<file path="config.mk">
export PLATFORM = ihp-sg13g2
export DESIGN_NAME = pc_redirect_unit
export DESIGN_NICKNAME = d
export VERILOG_FILES = /design/src/rtl/pc_redirect_unit.sv
export SDC_FILE = /design/constraint.sdc
export NUM_CORES = 1
export LEC_CHECK = 0
export CELL_PAD_IN_SITES_DETAIL_PLACEMENT = 0
export CELL_PAD_IN_SITES_GLOBAL_PLACEMENT = 1
export CORE_AREA = 20 20 138 200
export DETAILED_ROUTE_END_ITERATION = 10
export DIE_AREA = 0 0 158 220
export DONT_BUFFER_PORTS = 1
export GPL_TIMING_DRIVEN = 0
export PLACE_DENSITY = 0.95
export RECOVER_POWER = 50
export SKIP_CTS_REPAIR_TIMING = 1
export SLEW_MARGIN = 30
export SYNTH_ARGS = -nofsm -noshare
export SYNTH_HDL_FRONTEND = slang
export SYNTH_SLANG_ARGS = --single-unit
</file>
<file path="constraint.sdc">
create_clock -name i_clk -period 4.8 [get_ports i_clk]
set_input_delay 0.48 -clock i_clk [delete_from_list [all_inputs] [get_ports i_clk]]
set_output_delay 0.48 -clock i_clk [all_outputs]
set_load 0.1 [all_outputs]
</file>
<file path="src/rtl/pc_redirect_unit.sv">
// Next-PC stage: resolves B-type/JAL/JALR redirects, owns the fetch PC,
// and presents it to fetch through a valid/ready handshake.
module pc_redirect_unit #(
   parameter logic [31:0] RESET_PC = 32'h0000_0000,
   parameter logic [31:0] TRAP_VEC = 32'h0000_0100
) (
   input  logic        i_clk,
   input  logic        i_rst_n,
   input  logic        i_instr_valid,
   input  logic [31:0] i_instr_pc,
   input  logic [2:0]  i_funct,
   input  logic        i_b,
   input  logic        i_j,
   input  logic        i_jr,
   input  logic [31:0] i_imm,
   input  logic [31:0] i_rs1_data,
   input  logic        i_br_eq,
   input  logic        i_br_lt,
   input  logic        i_work,
   input  logic        i_fetch_ready,
   output logic [31:0] o_pc,
   output logic        o_pc_valid,
   output logic        o_flush,
   output logic        o_taken,
   output logic        o_misalign,
   output logic        o_bad_funct,
   output logic [31:0] o_link_data
);

   typedef enum logic [1:0] {
      StIdle  = 2'd0,
      StRun   = 2'd1,
      StFlush = 2'd2
   } state_e;

   state_e      r_state;
   state_e      w_state_nxt;
   logic [31:0] r_pc;
   logic [31:0] w_pc_nxt;
   logic        r_taken;
   logic        w_taken_nxt;
   logic        r_misalign;
   logic        w_misalign_nxt;
   logic        r_bad_funct;
   logic        w_bad_funct_nxt;

   logic        w_resolve;
   logic        w_sel_jr;
   logic        w_sel_j;
   logic        w_sel_b;
   logic        w_br_cond;
   logic        w_funct_bad;
   logic        w_br_taken;
   logic        w_redirect;
   logic [31:0] w_jalr_sum;
   logic [31:0] w_target;
   logic        w_target_misaligned;

   // Resolve only in RUN; IDLE/FLUSH instructions are wrong-path.
   assign w_resolve = (r_state == StRun) && i_instr_valid;

   // Priority JR > J > B when several decode flags are set.
   assign w_sel_jr = i_jr;
   assign w_sel_j  = !i_jr && i_j;
   assign w_sel_b  = !i_jr && !i_j && i_b;

   // Decode the branch condition from funct3; 010/011 are not valid branches.
   always_comb begin
      w_br_cond   = 1'b0;
      w_funct_bad = 1'b0;
      case (i_funct)
         3'b000:          w_br_cond = i_br_eq;
         3'b001:          w_br_cond = !i_br_eq;
         3'b100, 3'b110:  w_br_cond = i_br_lt;
         3'b101, 3'b111:  w_br_cond = !i_br_lt;
         default:         w_funct_bad = 1'b1;
      endcase
   end

   // The comparator drives BrEq/BrLT high when idle, so work gates the result.
   assign w_br_taken = w_sel_b && i_work && w_br_cond;
   assign w_redirect = w_resolve && (w_sel_jr || w_sel_j || w_br_taken);

   assign w_jalr_sum          = i_rs1_data + i_imm;
   assign w_target            = w_sel_jr ? (w_jalr_sum & ~32'h1) : (i_instr_pc + i_imm);
   assign w_target_misaligned = (w_target[1:0] != 2'b00);

   // Next-state, next-PC and pulse generation.
   always_comb begin
      w_state_nxt     = r_state;
      w_pc_nxt        = r_pc;
      w_taken_nxt     = 1'b0;
      w_misalign_nxt  = 1'b0;
      w_bad_funct_nxt = 1'b0;
      case (r_state)
         StIdle: begin
            w_state_nxt = StRun;
         end
         StRun: begin
            w_bad_funct_nxt = w_resolve && w_sel_b && w_funct_bad;
            if (w_redirect) begin
               // A trap also discards the in-flight fetch, so it flushes too.
               w_state_nxt = StFlush;
               if (w_target_misaligned) begin
                  w_pc_nxt       = TRAP_VEC;
                  w_misalign_nxt = 1'b1;
               end else begin
                  w_pc_nxt    = w_target;
                  w_taken_nxt = 1'b1;
               end
            end else if (i_fetch_ready) begin
               w_pc_nxt = r_pc + 32'd4;
            end
         end
         StFlush: begin
            w_state_nxt = StRun;
         end
         default: begin
            w_state_nxt = StIdle;
         end
      endcase
   end

   // State, PC and pulse registers.
   always_ff @(posedge i_clk or negedge i_rst_n) begin
      if (!i_rst_n) begin
         r_state     <= StIdle;
         r_pc        <= RESET_PC;
         r_taken     <= 1'b0;
         r_misalign  <= 1'b0;
         r_bad_funct <= 1'b0;
      end else begin
         r_state     <= w_state_nxt;
         r_pc        <= w_pc_nxt;
         r_taken     <= w_taken_nxt;
         r_misalign  <= w_misalign_nxt;
         r_bad_funct <= w_bad_funct_nxt;
      end
   end

   assign o_pc        = r_pc;
   assign o_pc_valid  = (r_state == StRun);
   assign o_flush     = (r_state == StFlush);
   assign o_taken     = r_taken;
   assign o_misalign  = r_misalign;
   assign o_bad_funct = r_bad_funct;
   assign o_link_data = i_instr_pc + 32'd4;

endmodule

</file>
==> flow_metrics.tcl, run 1 <==
set metrics [dict create \
    grt.total_usage_pct 10.77 \
    drtIter0Drc 550 \
    dp_hpwl_um 24300 \
    synthDistinctLibCells 36 \
    gp_congestion 0.5650 \
    wl_per_cell_um 28.45 \
    vias_per_cell 6.591 \
    drv_fanout 0 \
    path_max_fanout 8 \
    die_h_um 220 \
    diodes 0 \
    dr_total_vias 6571 \
    tightest_slew_ps 985.4 \
    cts.clk_slew.worst_paths_ps 30 \
    synth_area_um2 10860 \
    final.period_utilization_pct 91.18 \
    holdCritPathClass "flip-flop to flip-flop" \
    io_pins 178 \
    crit_path_end "o_link_data[31]" \
    place_area_um2 11120 \
    pwr_density_cell_nw_per_um2 141.7 \
    syn_inst 947 \
    setup_violations 0 \
    tritoncts "done" \
    placementRows 46 \
    nNetsFinal 1103 \
    period_minus_slack_ps 4377 \
    clockBufferDepth 2 \
    r2r_slack_ps 1500 \
    rsz0062_at_grt "no" \
    fp.dieW_um 158 \
    place_ws_ps 367.2 \
    hold_viol 0 \
    drive_gt1_share_pct 4.514 \
    antenna_found_initial 0 \
    synth-seq-cells 35 \
    core_area_um2 20450 \
    worst_ep_arrival_time_ps 3900 \
    peakVddDrop_mv 4.038 \
    max-cap-violations 0 \
    area_growth_pct 4.610 \
    worstReg2RegEnd "o_pc[31]$_DFFE_PN0P_" \
    n_tap_cell 0 \
    numPortBuffers 0 \
    crit_start "i_instr_pc[3]" \
    synth_warnings 1 \
    finalSetupTns_ps 0 \
    clock-root-buffer "buf_8" \
    drc 0 \
    slew_viol_final 0 \
    design_area_um2 11360 \
    final.setup.worst_slack_ps 423.1 \
    fillers 1257 \
    grt-ovfl-total 0 \
    r2r_start "o_pc[2]$_DFFE_PN0P_" \
    max-slew-margin-rel_pct 60.70 \
    synth.avg_cell_area_um2 11.47 \
    cts_sinks 35 \
    critPathLaunchType "primary input" \
    leakage_uw 0.6062 \
    layout_common_cells "120 x nand2_1, 93 x xnor2_1, 92 x nor2_1" \
    grt_pass1_wl_um 42160 \
    outcome "complete, no violations" \
    first_global_vias 6071 \
    r2r_cells 17 \
    detail-route-antenna-nets 0 \
    insertion_delay_ps 170 \
    die_area_um2 34760 \
    max_freq_mhz 228.5 \
    cts.htree.levels 3 \
    critPathCaptureType "primary output" \
    final_common_cell "nand2_1" \
    critical_path_class "primary input to primary output" \
    skew_ps 4.343 \
    seq_area_frac_synth_pct 15.79 \
    grt_max_degree 36 \
    drtPass1Iterations 5 \
    required_ps 4320 \
    start_util_pct 53.12 \
    numCtsBuffers 9 \
    wirelength_um 28370 \
]
[how the worst min path moves through the flow]
| stage | startpoint | endpoint | slack, ps | depth (start not counted) |
|---|---|---|---|---|
| 6_report | r_state[0]$_DFFE_PN0P_ | r_state[0]$_DFFE_PN0P_ | 280 | 1 |
| 5_1_grt | r_state[0]$_DFFE_PN0P_ | r_state[0]$_DFFE_PN0P_ | 310 | 1 |
| 4_1_cts | r_state[0]$_DFFE_PN0P_ | r_state[0]$_DFFE_PN0P_ | 290 | 1 |
| 3_5_place_dp | r_state[0]$_DFFE_PN0P_ | r_state[0]$_DFFE_PN0P_ | 280 | 1 |
| 3_3_place_gp | r_state[0]$_DFFE_PN0P_ | r_state[0]$_DFFE_PN0P_ | 260 | 1 |
| 2_1_floorplan | r_state[0]$_DFFE_PN0P_ | r_state[0]$_DFFE_PN0P_ | 250 | 1 |
[cells by family (layout without fill, tap and decap cells)]
group / Yosys count / in the layout / share of synthesized area, %
AND/OR/NAND/NOR: 432 / 432 / 34.86
AO/OA/AOI/OAI: 215 / 215 / 19.99
XOR/XNOR: 131 / 131 / 17.51
buffers and inverters: 126 / 175 / 10.44
flip-flops: 35 / 35 / 15.79
multiplexers: 7 / 7 / 1.353
other: 1 / 2 / 0.06682
[registers in the layout, summed over array words and instances (netlist names)]
register     cells
o_bad_funct      1
o_misalign       1
o_pc            30
o_taken          1
r_state          2
[synthesized netlist by cell type (all sizes together)]
cell	n	area (um2)
and4	8	121.6
buf	85	910.8
xnor2	93	1350
or3	4	50.80
a221oi	16	232.2
nand2b	19	172.4
nor4	9	97.98
dfrbpq	35	1715
or4	6	87.09
tielo	1	7.258
and2	20	183.3
a21oi	62	562.5
mux2	6	108.9
or2	18	163.3
inv	41	223.2
nand3	51	462.7
nand3b	8	101.6
and3	17	215.9
nand2	120	870.9
nand4	24	261.3
nor2	94	689.5
a22oi	24	260.4
xor2	38	551.6
nor3	21	190.5
mux4	1	38.10
o21ai	88	798.3
a21o	25	317.5
nor2b	13	117.9
[through the flow]
stage                     util, %  total power [uW]  hold slack, ps  instances
final                       55.57              1611           283.7        997
after global routing        55.57              1684           305.6        997
after CTS                   55.57              1610           287.2        997
after detailed placement    54.40              1387           278.1        983
after global placement      53.16              1366           260.8        948
after floorplan                 -              1250           250.1        948
[final cells by class]
cell class              instances  area (um2)  area share (%)
plain buffers                  85       910.8           8.015
clock buffers                   9       212.3           1.868
clock inverters                 5       27.22          0.2395
inverters                      41       223.2           1.964
multi-input cells             785        8007           70.46
flip-flops and latches         35        1715           15.09
tie cells                       2       14.52          0.1277
repair buffers                 35       254.0           2.235
[power breakdown]
part | total [uW] | internal (uW) | switching [uW]
Clock | 223 | 140 | 82.3
Combinational | 534 | 197 | 336
Sequential | 854 | 513 | 341
Total | 1610 | 850 | 759
[routing by layer]
metal   GRT usage, %  vias to the layer above  routed length [um]
Metal1             -                     3348                   -
Metal2         28.14                     2979               14780
Metal3         15.84                      238               12010
Metal4        0.3360                        6                1544
Metal5             0                        -                  28
[critical path: stages]
cell,delay (ps)
buf_8,50
buf_1,170
and4_2,230
and3_1,150
buf_4,110
nand4_1,210
nor2_2,100
and2_2,140
and3_1,180
buf_4,130
and4_1,160
buf_4,100
and4_2,200
nand3_1,150
nor2_2,140
and4_2,240
and3_2,190
nand3_1,110
xnor2_1,670
No activity file was read; power rests on OpenSTA's default activity.
==> run 2, diff against run 1 <==
ABC_AREA = 1   (was not set)
CORE_AREA = 20 20 137 197   (was 20 20 138 200)
DIE_AREA = 0 0 157 217   (was 0 0 158 220)
==> flow_metrics.tcl, run 2 <==
set metrics [dict create \
    critPathLaunchType "primary input" \
    grt_max_degree 36 \
    die_area_um2 34070 \
    synth_common_cells "244 x nand2_1, 188 x inv_1, 80 x a21oi_1, 75 x nand3_1, 65 x nor2_1" \
    seq_area_frac_synth_pct 17.28 \
    crit_top_cell "nand3_1" \
    io_pins 178 \
    path_max_fanout 5 \
    synthDistinctLibCells 30 \
    yosys.area.top_type "nand2_1" \
    hold_slack_ps 278.9 \
    rsz0062_at_grt "no" \
    power_frac_comb_pct 30.3 \
    dr_wl_metal3_um 9996 \
    p_sw_share_pct 51.19 \
    slew_viol_final 0 \
    setup_violations 0 \
    crit_family "simple AND/OR/NAND/NOR gates" \
    crit_slowest_cell "xnor2_1" \
    cp.depth 21 \
    n_tap_cell 0 \
    critPathCaptureType "primary output" \
    tightest_slew_ps 928.9 \
    fp.dieW_um 157 \
    synth_top_area_share_pct 17.85 \
    vias_per_cell 5.586 \
    yosys-top-cells-area "nand2_1 18%, dfrbpq_1 17%, inv_1 10%" \
    p_seq_share_pct 57.4 \
    final.period_utilization_pct 90.03 \
    cts.clk_slew.worst_paths_ps 30 \
    pwr-share-clk_pct 12.3 \
    crit_chain "nand2_1, nor3_1, nand2_1, nor3_2, nand4_1, buf_4, nor3_1, inv_1, nor2_1, inv_1, nor4_1, nand3_1, nor2_1, nand3_1, nor2_1, nand3_1, nor2_1, nand3_1, inv_1, nand3_1, xnor2_1" \
    metal4WireLength_um 713 \
    required_ps 4320 \
    dr_total_vias 5871 \
    die_h_um 217 \
    grt-ovfl-total 0 \
    power_uw 1864 \
    cts_sinks 35 \
    period_minus_slack_ps 4321 \
    leakage_uw 0.6349 \
    dp_hpwl_um 20940 \
    antenna_found_initial 0 \
    synth.avg_cell_area_um2 9.746 \
    syn_inst 1018 \
    wirelength_um 24240 \
    hold_depth 1 \
    critical_path_class "primary input to primary output" \
    start_util_pct 48.92 \
    max-slew-margin-rel_pct 62.95 \
    gp_congestion 0.5605 \
    drv_fanout 0 \
    clock-root-buffer "buf_8" \
    place_area_um2 10050 \
    grt.total_usage_pct 9.589 \
    wl_per_cell_um 23.06 \
    numPortBuffers 0 \
    area_growth_pct 3.950 \
    synth_most_common_cell "nand2_1" \
    worst_ep_arrival_time_ps 3840 \
    largest_register_ffs 30 \
    wl_metal2_um 13530 \
    drtPass1Iterations 4 \
    cts.htree.levels 3 \
    max_stage_delay_ps 680 \
    max-cap-violations 0 \
    nNetsFinal 1157 \
    diodes 0 \
    tritoncts "done" \
    drtIter0Drc 265 \
    placementRows 46 \
    drc 0 \
    detail-route-antenna-nets 0 \
    design_area_um2 10310 \
    layout_common_cells "244 x nand2_1, 193 x inv_1, 80 x a21oi_1" \
    peakVddDrop_mv 4.688 \
    holdCritPathClass "flip-flop to flip-flop" \
    clockBufferDepth 2 \
    first_global_vias 5625 \
    insertion_delay_ps 170 \
    outcome "complete, no violations" \
    internal_power_uw 909.0 \
    synth_area_um2 9921 \
    max_freq_mhz 231.4 \
    synth_warnings 1 \
    synth_top_flop_cell "dfrbpq_1" \
    hold_viol 0 \
    switchingPower_uw 953.9 \
    synth-seq-cells 35 \
    final_common_cell "nand2_1" \
    drive_gt1_share_pct 8.563 \
    cp.buffers_inverters 4 \
    r2r_cells 32 \
    r2r_slack_ps 990 \
    skew_ps 3.021 \
    finalSetupTns_ps 0 \
    pwr_density_cell_nw_per_um2 180.7 \
    grt_pass1_wl_um 37220 \
    numCtsBuffers 9 \
    core_area_um2 20280 \
]
run 2: path summary, 6_finish.rpt:
check | from | endpoint
hold reg to reg | r_state[0]$_DFFE_PN0P_ | r_state[0]$_DFFE_PN0P_
max in group asynchronous | i_rst_n | o_pc[11]$_DFFE_PN0P_
setup / recovery | i_instr_pc[2] | o_link_data[31]
hold / removal | r_state[0]$_DFFE_PN0P_ | r_state[0]$_DFFE_PN0P_
min in group asynchronous | i_rst_n | o_taken$_DFF_PN0_
setup reg to reg | o_pc[3]$_DFFE_PN0P_ | o_pc[31]$_DFFE_PN0P_
run 2: kinds of logic (layout without fill, tap and decap cells):
| kind of cell | count (synthesis) | in the layout | share of synthesized area, % |
|---|---|---|---|
| simple gates | 563 | 563 | 47.79 |
| buf+inv | 213 | 245 | 12.82 |
| compound gates | 161 | 161 | 15.44 |
| xor+xnor | 45 | 45 | 6.584 |
| flops | 35 | 35 | 17.28 |
| other cells | 1 | 2 | 0.07316 |
run 2: area by class of cell:
type | instances | area (um2)
Fill cell | 1401 | 9968
Buffer | 22 | 226.8
Timing Repair Buffer | 18 | 137.9
Clock buffer | 9 | 212.3
Sequential cell | 35 | 1715
Multi-Input combinational cell | 769 | 6935
Inverter | 191 | 1045
Clock inverter | 5 | 27.22
Tie cell | 2 | 14.52
run 2: power by group through the flow:
stage / logic (uW) / clock network, uW / registers (uW)
after floorplan: 462 / 0 / 1030
after global placement: 538 / 0 / 1080
after CTS: 564 / 230 / 1080
after global routing: 630 / 241 / 1090
final: 565 / 229 / 1070
after detailed placement: 561 / 0 / 1080
run 2: worst register-to-register path, delay by kind of cell (launching register included):
kind	cells	stage delay [ps]
AND/OR/NAND/NOR	28	2820
flip-flops	1	490
buffers and inverters	1	80
AO/OA/AOI/OAI	2	160
XOR/XNOR	1	130
run 2: through the flow:
step / setup WS (ps) / util [%] / std cells
3_3_place_gp: 270.9 / 48.95 / 1019
5_1_grt: 91.42 / 50.85 / 1051
6_report: 478.6 / 50.85 / 1051
4_1_cts: 207.8 / 50.74 / 1050
2_1_floorplan: 1121 / - / 1019
3_5_place_dp: 216.2 / 49.56 / 1036
run 2: layer usage:
| layer | global-route usage, % | part of all wire (%) | vias to the layer above |
|---|---|---|---|
| Metal1 | - | - | 3251 |
| Metal2 | 25.44 | 56 | 2528 |
| Metal3 | 14.01 | 41 | 92 |
| Metal4 | 0.05239 | 2.9 | 0 |
| Metal5 | 0 | 0 | - |
==> run 3, diff against run 2 <==
PLACE_DENSITY = not set   (was 0.95)
PLACE_DENSITY_LB_ADDON = 0.1   (was not set)
==> flow_metrics.tcl, run 3 (synthesis gave the netlist of run 2 again) <==
set metrics [dict create \
    fp.dieW_um 157 \
    cts.clk_slew.worst_paths_ps 30 \
    pwr-share-clk_pct 12.3 \
    layout_common_cells "244 x nand2_1, 193 x inv_1, 80 x a21oi_1" \
    worstReg2RegEnd "o_pc[31]$_DFFE_PN0P_" \
    grt-ovfl-total 0 \
    p_sw_share_pct 51.05 \
    switchingPower_uw 948.7 \
    n_tap_cell 0 \
    worst_ep_arrival_time_ps 3890 \
    skew_ps 4.076 \
    cp.buffers_inverters 4 \
    area_growth_pct 3.822 \
    peakVddDrop_mv 4.378 \
    die_area_um2 34070 \
    rsz0062_at_grt "no" \
    drtIter0Drc 238 \
    r2r_cells 32 \
    grt_pass1_wl_um 36780 \
    critical_path_class "primary input to primary output" \
    diodes 0 \
    cts.htree.levels 3 \
    final_common_cell "nand2_1" \
    place_area_um2 10050 \
    finalSetupTns_ps 0 \
    design_area_um2 10300 \
    max_freq_mhz 228.8 \
    final_core_util_pct 50.79 \
    final.period_utilization_pct 91.07 \
    first_global_vias 5583 \
    clock-root-buffer "buf_8" \
    crit_path_end "o_link_data[31]" \
    placementRows 46 \
    outcome "complete, no violations" \
    core_area_um2 20280 \
    dpl.cell_count 1036 \
    drive_gt1_share_pct 8.468 \
    critPathLaunchType "primary input" \
    antenna_found_initial 0 \
    numPortBuffers 0 \
    grt_max_degree 36 \
    insertion_delay_ps 170 \
    p_seq_share_pct 57.5 \
    start_util_pct 48.92 \
    cp.depth 21 \
    tritoncts "done" \
    clockBufferDepth 2 \
    max_stage_delay_ps 680 \
    tightest_slew_ps 918.8 \
    max-slew-margin-rel_pct 63.36 \
    critPathCaptureType "primary output" \
    power_frac_comb_pct 30.2 \
    required_ps 4320 \
    dr_total_vias 5806 \
    max-cap-violations 0 \
    fillers 1400 \
    r2r_start "o_pc[2]$_DFFE_PN0P_" \
    holdCritPathClass "flip-flop to flip-flop" \
    drc 0 \
    gp_congestion 0.5445 \
    hold_depth 1 \
    drv_fanout 0 \
    drtPass1Iterations 4 \
    crit_start "i_instr_pc[2]" \
    io_pins 178 \
    r2r_slack_ps 1080 \
    crit_top_cell "nand3_1" \
    slew_viol_final 0 \
    vias_per_cell 5.524 \
    grt.total_usage_pct 9.551 \
    wl_per_cell_um 22.89 \
    crit_slowest_cell "xnor2_1" \
    crit_family "simple AND/OR/NAND/NOR gates" \
    period_minus_slack_ps 4371 \
    internal_power_uw 909.0 \
    hold_viol 0 \
    layout.cells.non_filler 1051 \
    setup_violations 0 \
    nNetsFinal 1157 \
    leakage_uw 0.6335 \
    largest_register_ffs 30 \
    path_max_fanout 5 \
    min-delay-start "r_state[0]$_DFFE_PN0P_" \
    detail-route-antenna-nets 0 \
    cts_sinks 35 \
    dp_hpwl_um 20990 \
    die_h_um 217 \
    pwr_density_cell_nw_per_um2 180.4 \
    numCtsBuffers 9 \
    crit_chain "nand2_1, nor3_1, nand2_1, nor3_1, nand4_1, buf_2, nor3_1, inv_1, nor2_1, inv_1, nor4_1, nand3_1, nor2_1, nand3_1, nor2_1, nand3_1, nor2_1, nand3_1, inv_1, nand3_1, xnor2_1" \
    wirelength_um 24060 \
    power_uw 1858 \
]
## run 3: cell count changes in the layout (fill, tap and decap cells not counted)
cell	before	now
buf_4	1	0
buf_2	1	2
nor3_1	13	14
nor3_2	1	0
## run 3: worst min path at each step
stage	to	slack, ps
2_1_floorplan	r_state[0]$_DFFE_PN0P_	250
3_3_place_gp	r_state[0]$_DFFE_PN0P_	270
3_5_place_dp	r_state[0]$_DFFE_PN0P_	280
4_1_cts	r_state[0]$_DFFE_PN0P_	290
5_1_grt	r_state[0]$_DFFE_PN0P_	310
6_report	r_state[0]$_DFFE_PN0P_	280
## run 3: power groups by stage
stage	Combinational (uW)	Sequential, uW	Clock (uW)
floorplan	462	1030	0
global placement	543	1080	0
detailed placement	558	1080	0
CTS	560	1080	230
global route	624	1090	245
finish	561	1070	229
## run 3: layer usage
| metal | vias up | GRT usage [%] | wire, um |
|---|---|---|---|
| Metal1 | 3260 | - | - |
| Metal2 | 2483 | 25.46 | 13930 |
| Metal3 | 63 | 13.79 | 9752 |
| Metal4 | 0 | 0.1310 | 378 |
| Metal5 | - | 0 | 0 |
## run 3: cell type report
type | count | area [um2] | area share (%)
tie cells | 2 | 14.52 | 0.1409
flip-flops and latches | 35 | 1715 | 16.65
repair buffers | 18 | 132.5 | 1.286
multi-input cells | 769 | 6927 | 67.25
inverters | 191 | 1045 | 10.15
plain buffers | 22 | 226.8 | 2.202
clock buffers | 9 | 212.3 | 2.061
clock inverters | 5 | 27.22 | 0.2642
## run 3: metrics by stage
stage / hold slack (ps) / setup WS, ps
floorplan: 250.1 / 1121
global placement: 268.8 / 273.2
detailed placement: 278.3 / 219.5
CTS: 285.2 / 213.3
global route: 305.6 / 57.50
finish: 280.8 / 428.8
